**src/rtl/posit_denormalize_pipe_pkg.sv**
```systemverilog
// posit_denormalize_pipe_pkg: field-width helpers shared by the posit decode pipeline.
package posit_denormalize_pipe_pkg;
  typedef enum logic {NORMAL, EXTENDED} pd_mode_e;
  function automatic int get_scale_width(input int n, input int es, input pd_mode_e mode);
    return $clog2(n - 1) + 1 + es + (mode == EXTENDED ? 1 : 0);
  endfunction
  function automatic int get_fraction_width(input int n, input int es, input pd_mode_e mode);
    int fw;
    fw = (mode == EXTENDED) ? n - 1 : n - 3 - es;
    return fw < 1 ? 1 : fw;
  endfunction
  // Inter-stage word: {en, sign, nar, zero, r, m, magnitude}
  function automatic int get_mid_width(input int n);
    return 4 + $clog2(n) + n;
  endfunction
endpackage

```
**src/rtl/posit_denorm_lane_stage.sv**
```systemverilog
// posit_denorm_lane_stage: combinational decode step for one lane; STAGE selects which step.
module posit_denorm_lane_stage
  import posit_denormalize_pipe_pkg::*;
#(
  parameter int N = 32,
  parameter int ES = 2,
  parameter int STAGE = 1,
  localparam int LW = $clog2(N),
  localparam int SW = get_scale_width(N, ES, NORMAL),
  localparam int FW = get_fraction_width(N, ES, NORMAL),
  localparam int MIDW = get_mid_width(N),
  localparam int IW = STAGE == 1 ? N + 1 : MIDW,
  localparam int OW = STAGE == 3 ? 3 + SW + FW : MIDW
) (
  input  logic [IW-1:0] d,
  output logic [OW-1:0] q
);
  localparam int ESW = ES > 0 ? ES : 1;
  typedef struct packed {logic en, sign, nar, zero, r; logic [LW-1:0] m; logic [N-2:0] mag;} mid_t;
  typedef struct packed {logic sign, nar, zero; logic [SW-1:0] scale; logic [FW-1:0] fraction;} lane_t;
  if (STAGE == 1) begin : g_s1
    mid_t o;
    logic [N-2:0] mag;
    logic rz;
    always_comb begin
      rz = ~|d[N-2:0];
      mag = d[N-1] ? -d[N-2:0] : d[N-2:0];
      o = '0;
      o.en = d[N];
      o.sign = d[N] & d[N-1];
      o.nar = o.sign & rz;
      o.zero = d[N] & ~d[N-1] & rz;
      o.mag = d[N] ? mag : '0;
      o.r = o.mag[N-2];
    end
    assign q = o;
  end else if (STAGE == 2) begin : g_s2
    mid_t i, o;
    logic [N-2:0] x;
    logic [LW-1:0] m;
    always_comb begin
      i = d;
      x = i.r ? ~i.mag : i.mag;
      m = LW'(N - 1);
      for (int b = 0; b < N - 1; b++) m = x[b] ? LW'(N - 2 - b) : m;
      o = i;
      o.m = m;
    end
    assign q = o;
  end else begin : g_s3
    mid_t i;
    lane_t o;
    logic [N-2:0] sh;
    logic [N+ES+FW-2:0] ext;
    logic [ESW-1:0] ex;
    logic [FW-1:0] fr;
    logic [SW-1:0] k, sc;
    logic special;
    always_comb begin
      i = d;
      sh = i.mag << (int'(i.m) + 1);
      // zero padding below the shifted bits covers truncated exponent/fraction
      ext = {sh, (ES + FW)'(0)};
      ex = ES > 0 ? ext[N+ES+FW-2 -: ESW] : '0;
      fr = ext[N+FW-2 -: FW];
      k = i.r ? SW'(i.m) - SW'(1) : SW'(0) - SW'(i.m);
      sc = (k << ES) | SW'(ex);
      special = ~i.en | i.nar | i.zero;
      o.sign = i.sign;
      o.nar = i.nar;
      o.zero = i.zero;
      o.scale = special ? '0 : sc;
      o.fraction = special ? '0 : fr;
    end
    assign q = o;
  end
endmodule

```
**src/rtl/posit_denormalize_pipe.sv**
```systemverilog
// posit_denormalize_pipe: three-stage multi-lane posit decoder with valid/ready flow and NaR counter.
module posit_denormalize_pipe
  import posit_denormalize_pipe_pkg::*;
#(
  parameter int POSIT_WIDTH = 32,
  parameter int POSIT_ES = 2,
  parameter int NUM_LANES = 4,
  parameter int CNT_WIDTH = 16,
  localparam int SW = get_scale_width(POSIT_WIDTH, POSIT_ES, NORMAL),
  localparam int FW = get_fraction_width(POSIT_WIDTH, POSIT_ES, NORMAL)
) (
  input  logic                             clk,
  input  logic                             rst_n,
  input  logic                             s_valid,
  output logic                             s_ready,
  input  logic [NUM_LANES*POSIT_WIDTH-1:0] s_posit,
  input  logic [NUM_LANES-1:0]             s_lane_en,
  output logic                             m_valid,
  input  logic                             m_ready,
  output logic [NUM_LANES-1:0]             m_sign,
  output logic [NUM_LANES-1:0]             m_nar,
  output logic [NUM_LANES-1:0]             m_zero,
  output logic [NUM_LANES*SW-1:0]          m_scale,
  output logic [NUM_LANES*FW-1:0]          m_fraction,
  output logic [NUM_LANES-1:0]             m_guard,
  output logic [NUM_LANES-1:0]             m_round,
  output logic [NUM_LANES-1:0]             m_sticky,
  input  logic                             cnt_clr,
  output logic [CNT_WIDTH-1:0]             nar_count
);
  localparam int N = POSIT_WIDTH;
  localparam int MW = get_mid_width(N);
  localparam int LANEW = 3 + SW + FW;
  localparam int CW = CNT_WIDTH + $clog2(NUM_LANES + 1);
  typedef struct packed {logic sign, nar, zero; logic [SW-1:0] scale; logic [FW-1:0] fraction;} pd_lane_t;
  logic v1, v2, v3, en1, en2, en3;
  logic [NUM_LANES-1:0][MW-1:0] c1, s1, c2, s2;
  logic [NUM_LANES-1:0][LANEW-1:0] c3, s3;
  logic [NUM_LANES-1:0] nar_in;
  logic [CW-1:0] sum;
  logic [CNT_WIDTH-1:0] cnt_next;
  assign en3 = ~v3 | m_ready;
  assign en2 = ~v2 | en3;
  assign en1 = ~v1 | en2;
  assign s_ready = en1;
  assign m_valid = v3;
  assign m_guard = '0;
  assign m_round = '0;
  assign m_sticky = '0;
  for (genvar l = 0; l < NUM_LANES; l++) begin : g_lane
    pd_lane_t o;
    posit_denorm_lane_stage #(.N(N), .ES(POSIT_ES), .STAGE(1)) u_s1 (.d({s_lane_en[l], s_posit[l*N +: N]}), .q(c1[l]));
    posit_denorm_lane_stage #(.N(N), .ES(POSIT_ES), .STAGE(2)) u_s2 (.d(s1[l]), .q(c2[l]));
    posit_denorm_lane_stage #(.N(N), .ES(POSIT_ES), .STAGE(3)) u_s3 (.d(s2[l]), .q(c3[l]));
    assign nar_in[l] = c1[l][MW-3];
    assign o = s3[l];
    assign m_sign[l] = o.sign;
    assign m_nar[l] = o.nar;
    assign m_zero[l] = o.zero;
    assign m_scale[l*SW +: SW] = o.scale;
    assign m_fraction[l*FW +: FW] = o.fraction;
  end
  assign sum = CW'(nar_count) + CW'($countones(nar_in & {NUM_LANES{s_valid & s_ready}}));
  assign cnt_next = cnt_clr ? '0 : |sum[CW-1:CNT_WIDTH] ? '1 : sum[CNT_WIDTH-1:0];
  always_ff @(posedge clk or negedge rst_n) begin
    if (!rst_n) begin
      v1 <= 1'b0;
      v2 <= 1'b0;
      v3 <= 1'b0;
      s1 <= '0;
      s2 <= '0;
      s3 <= '0;
      nar_count <= '0;
    end else begin
      if (en1) v1 <= s_valid;
      if (en2) v2 <= v1;
      if (en3) v3 <= v2;
      if (en1 & s_valid) s1 <= c1;
      if (en2 & v1) s2 <= c2;
      if (en3 & v2) s3 <= c3;
      nar_count <= cnt_next;
    end
  end
endmodule

```
**config.mk**
```make
export PLATFORM = ihp-sg13g2
export DESIGN_NAME = posit_denormalize_pipe
export DESIGN_NICKNAME = d
export VERILOG_FILES = /design/src/rtl/posit_denormalize_pipe_pkg.sv /design/src/rtl/posit_denorm_lane_stage.sv /design/src/rtl/posit_denormalize_pipe.sv
export SDC_FILE = /design/constraint.sdc
export NUM_CORES = 2
export LEC_CHECK = 0
export BUFFER_PORTS_ARGS = -buffer_cell sg13g2_buf_4
export CAP_MARGIN = 30
export CELL_PAD_IN_SITES_DETAIL_PLACEMENT = 0
export CELL_PAD_IN_SITES_GLOBAL_PLACEMENT = 1
export CORE_ASPECT_RATIO = 1.2
export CORE_MARGIN = 20
export CORE_UTILIZATION = 49
export DETAILED_ROUTE_END_ITERATION = 7
export PLACE_DENSITY_LB_ADDON = 0.1
export SLEW_MARGIN = 0
export SYNTH_ARGS = -nofsm -noshare
export SYNTH_HDL_FRONTEND = slang
export SYNTH_SLANG_ARGS = --single-unit
```
**constraint.sdc**
```tcl
create_clock -name clk -period 3.2 [get_ports clk]
set_clock_uncertainty 0.05 [all_clocks]
set_input_delay 0.64 -clock clk [delete_from_list [all_inputs] [get_ports clk]]
set_output_delay 0.64 -clock clk [all_outputs]
set_load 0.05 [all_outputs]
```
==> run_results.csv <==
group,metric,value,unit
floorplan,die-area,142000,um2
cts,post-cts-setup-buffers,0,
cts,clock-sinks,471,
timing,finalWorstSetupSlack,0.2677,ns
power_and_ir_drop,power_frac_comb,33.3,%
worst_setup_path,crit_required,3.34,ns
cts,hold_buffers,0,
yosys,yosys.area.top_type,"dfrbpq_1",
power_and_ir_drop,seqPwrFrac,43.8,%
timing,drv_slew,0,
yosys,synth_comb_area_leader,"simple AND/OR/NAND/NOR gates",
cts,cts_tree,"built",
drt,drtAntennaViolNets,0,
power_and_ir_drop,switching_share,28.89,%
status,status,"finished, violations left",
timing,finalCriticalPeriod,2.932,ns
timing,finalSetupViolCount,0,
power_and_ir_drop,switchingPower,6.901,mW
power_and_ir_drop,p_per_area,382.2,nW/um2
global_route,antenna_found_initial,0,
yosys,synthDominantCellAreaShare,41.53,%
yosys,syn_inst,3478,
power_and_ir_drop,cell_internal_pwr,16.98,mW
worst_setup_path,crit_chain,"buf_4, nor4_1, buf_1, nand4_1, nand2b_1, o21ai_1, a21o_1, a22oi_1, o21ai_1, buf_1, nand3_1, nor3_1, xnor2_1, o21ai_1",
layout,area_growth,12.48,%
global_route,grt.total_usage,10.87,%
cts,clk_pin_slew,0.02,ns
status,failed_checks,"max-fanout violations",
cts,cts-root-buf,"buf_16",
drt,drt-total-wl,121100,um
global_route,grt_first_pass_wirelength,183500,um
timing,drv_fanout,1,
timing,fmax,0.3410,GHz
cts,h-tree-depth,4,
drt,drt_iter0_markers,1342,
cts,cts_buffer_depth,3,
placed_design,io_buffers,306,
placed_design,dp_hpwl,99740,um
yosys,netlist_top_cells_area,"dfrbpq_1, mux4_1, mux2_1, buf_1, o21ai_1",
cts,cts_resized,0,
floorplan,initial_core_util,49.84,%
placed_design,placed_area,58820,um2
drt,via_count,25040,
layout,multi_input_area,27550,um2
timing,relSlewSlack,77.93,%
floorplan,core,111500,um2
drt,wire_per_inst,32.52,um
floorplan,ioPinCount,319,
drt,post-route-drc-count,0,
yosys,netlist-cell-type-count,39,
cts,numCtsBuffers,76,
layout,final_area,62500,um2
layout,drive_gt1_share,11.41,%
yosys,synthSimpleGateAreaFrac,16.21,%
yosys,synth_warnings,1,
floorplan,fp.dieH,408.9,um
global_route,grt_pass1_vias,25300,
yosys,synth-seq-cells,471,
timing,min_period_over_period,91.64,%
hold_path,hp-class,"flip-flop to flip-flop",
yosys,synth.avg_cell_area,15.98,um2
worst_setup_path,crit_fanout,5,
drt,via_per_inst,6.725,
layout,seq_area,23070,um2
drt,wl_metal4,3941,um
worst_setup_path,startpoint_type,"primary input",
yosys,synth_compound_area_share,13.26,%
layout,fillCellCount,5962,
placed_design,dp_slack,-0.1028,ns
global_route,grt_max_degree,17,
drt,dr_wl_metal3,54240,um
worst_setup_path,cp.arrival,3.08,ns
yosys,synthMuxAreaShare,14.73,%
run,drv_cap,0,
yosys,synth.most_common_cell,"buf_1",
yosys,synth_xor_area_share,5.382,%
worst_setup_path,cp.buffers_inverters,3,
timing,fin_tns_setup,0,ns
yosys,syn_area,55560,um2
timing,timing_hold_violations_final,0,
power_and_ir_drop,ir_worst_vdd,0.006950,V
floorplan,nWellTaps,0,
drt,first_pass_iters,5,
timing,worstMarginPinSlew,0.5533,ns
cts,clock_latency,0.33,ns
floorplan,die_w,347.4,um
power_and_ir_drop,clockPowerShare,22.9,%
layout,fin_nets,3857,
timing,rsz0062_at_grt,"no",
worst_setup_path,cp_slowest_cell,"nor4_1",
layout,fin_util,56.06,%
worst_setup_path,critPathMostFrequentCell,"o21ai_1",
drt,wl_metal2,62870,um
worst_setup_path,cpPeakStageDelay,0.32,ns
worst_setup_path,cpLargestDelayFamily,"simple AND/OR/NAND/NOR gates",
layout,n_antenna_cell,0,
yosys,ys_seq_area_share,41.53,%
worst_setup_path,cp-end-kind,"flip-flop",
power_and_ir_drop,p_leak,3480,nW
placed_design,gp_congestion,0.5604,
global_route,overflow,0,
worst_setup_path,path_class,"primary input to flip-flop",
floorplan,num_rows,96,
yosys,yosys_most_used_dff,"dfrbpq_1",
yosys,yosys-top-cells-count,"buf_1, dfrbpq_1, o21ai_1",
==> final timing paths <==
check                                     from  cells past startpoint                           to  slack, ns
setup / recovery                    s_posit[0]                     14       nar_count[7]$_DFF_PN0_       0.27
hold / removal             s2[121]$_DFFE_PN0P_                      2          s2[121]$_DFFE_PN0P_       0.23
setup reg to reg           m_valid$_DFFE_PN0P_                     13       nar_count[7]$_DFF_PN0_       0.63
hold reg to reg            s2[121]$_DFFE_PN0P_                      2          s2[121]$_DFFE_PN0P_       0.23
max in group asynchronous                rst_n                      5  g_lane[1].o[15]$_DFFE_PN0P_       1.66
min in group asynchronous                rst_n                      2            s1[6]$_DFFE_PN0P_       0.70
==> worst reg2reg max path: cells and delay by family (launching register included) <==
family                    cells  stage delay, ns
xor gates and xnor gates      1            0.12
and+or+nand+nor               4            0.74
buffers and inverters         2            0.33
DFF                           1            0.20
AOI/OAI and AO/OA             6            0.99
==> final cells by class <==
class | instances | area share, %
clock buffers | 81 | 5.879
repair buffers | 675 | 11.53
inverters | 165 | 1.437
clock inverters | 1 | 0.008710
multi-input cells | 2319 | 44.08
tie cells | 12 | 0.1394
flip-flops and latches | 471 | 36.92
==> logic make-up after synthesis <==
kind of cell / Yosys count
AND/OR/NAND/NOR: 1037
other: 1
XOR/XNOR: 206
AO/OA/AOI/OAI: 745
multiplexers: 331
buffers and inverters: 687
flip-flops: 471
==> per-layer routing <==
metal	track usage [%]	part of all wire, %	up-vias
Metal1	-	-	12830
Metal2	26.91	52	11580
Metal3	17.33	45	628
Metal4	0.2505	3.3	4
Metal5	0	0.033	-
==> power by group through the flow <==
stage	clock network (mW)	registers, mW	logic (mW)
floorplan	0	10.8	5.38
global placement	0	10.5	7.83
detailed placement	0	10.5	7.93
CTS	5.53	10.5	7.96
global route	5.75	10.6	8.57
finish	5.48	10.5	7.96
==> flip-flops by register name (all words and copies together), names as in the netlist <==
name	flops
s2	160
v1	1
nar_count	16
m_valid	1
v2	1
g_lane.o	152
s1	140
==> cell usage in the layout (no fill, tap or decap), types with 2 or more instances in the layout <==
master / n
nand3b_1: 6
or2_1: 47
nor3_1: 114
mux2_1: 222
dfrbpq_1: 471
a22oi_1: 133
and4_1: 2
a21oi_1: 131
nand4_1: 15
xor2_1: 125
inv_1: 166
tielo: 12
xnor2_1: 81
nor4_2: 4
or2_2: 8
nand2b_1: 27
buf_4: 307
and3_1: 45
buf_8: 3
or4_1: 21
mux4_1: 109
and2_1: 67
buf_2: 17
nor2_1: 174
nor4_1: 30
nor2b_1: 45
o21ai_1: 395
nand2_1: 352
buf_16: 81
buf_1: 348
nor2_2: 2
a221oi_1: 33
a21o_1: 53
or3_1: 22
nand3_1: 53
==> metrics by stage <==
stage          instances  power, mW  hold WS [ns]
3_3_place_gp        3642      18.32        0.2230
6_report            3724      23.89        0.2315
5_1_grt             3724      24.93        0.2488
2_1_floorplan       3489      16.20        0.2123
3_5_place_dp        3642      18.46        0.2282
4_1_cts             3724      23.96        0.2347
Note: power is estimated with default switching activity, not from simulation.
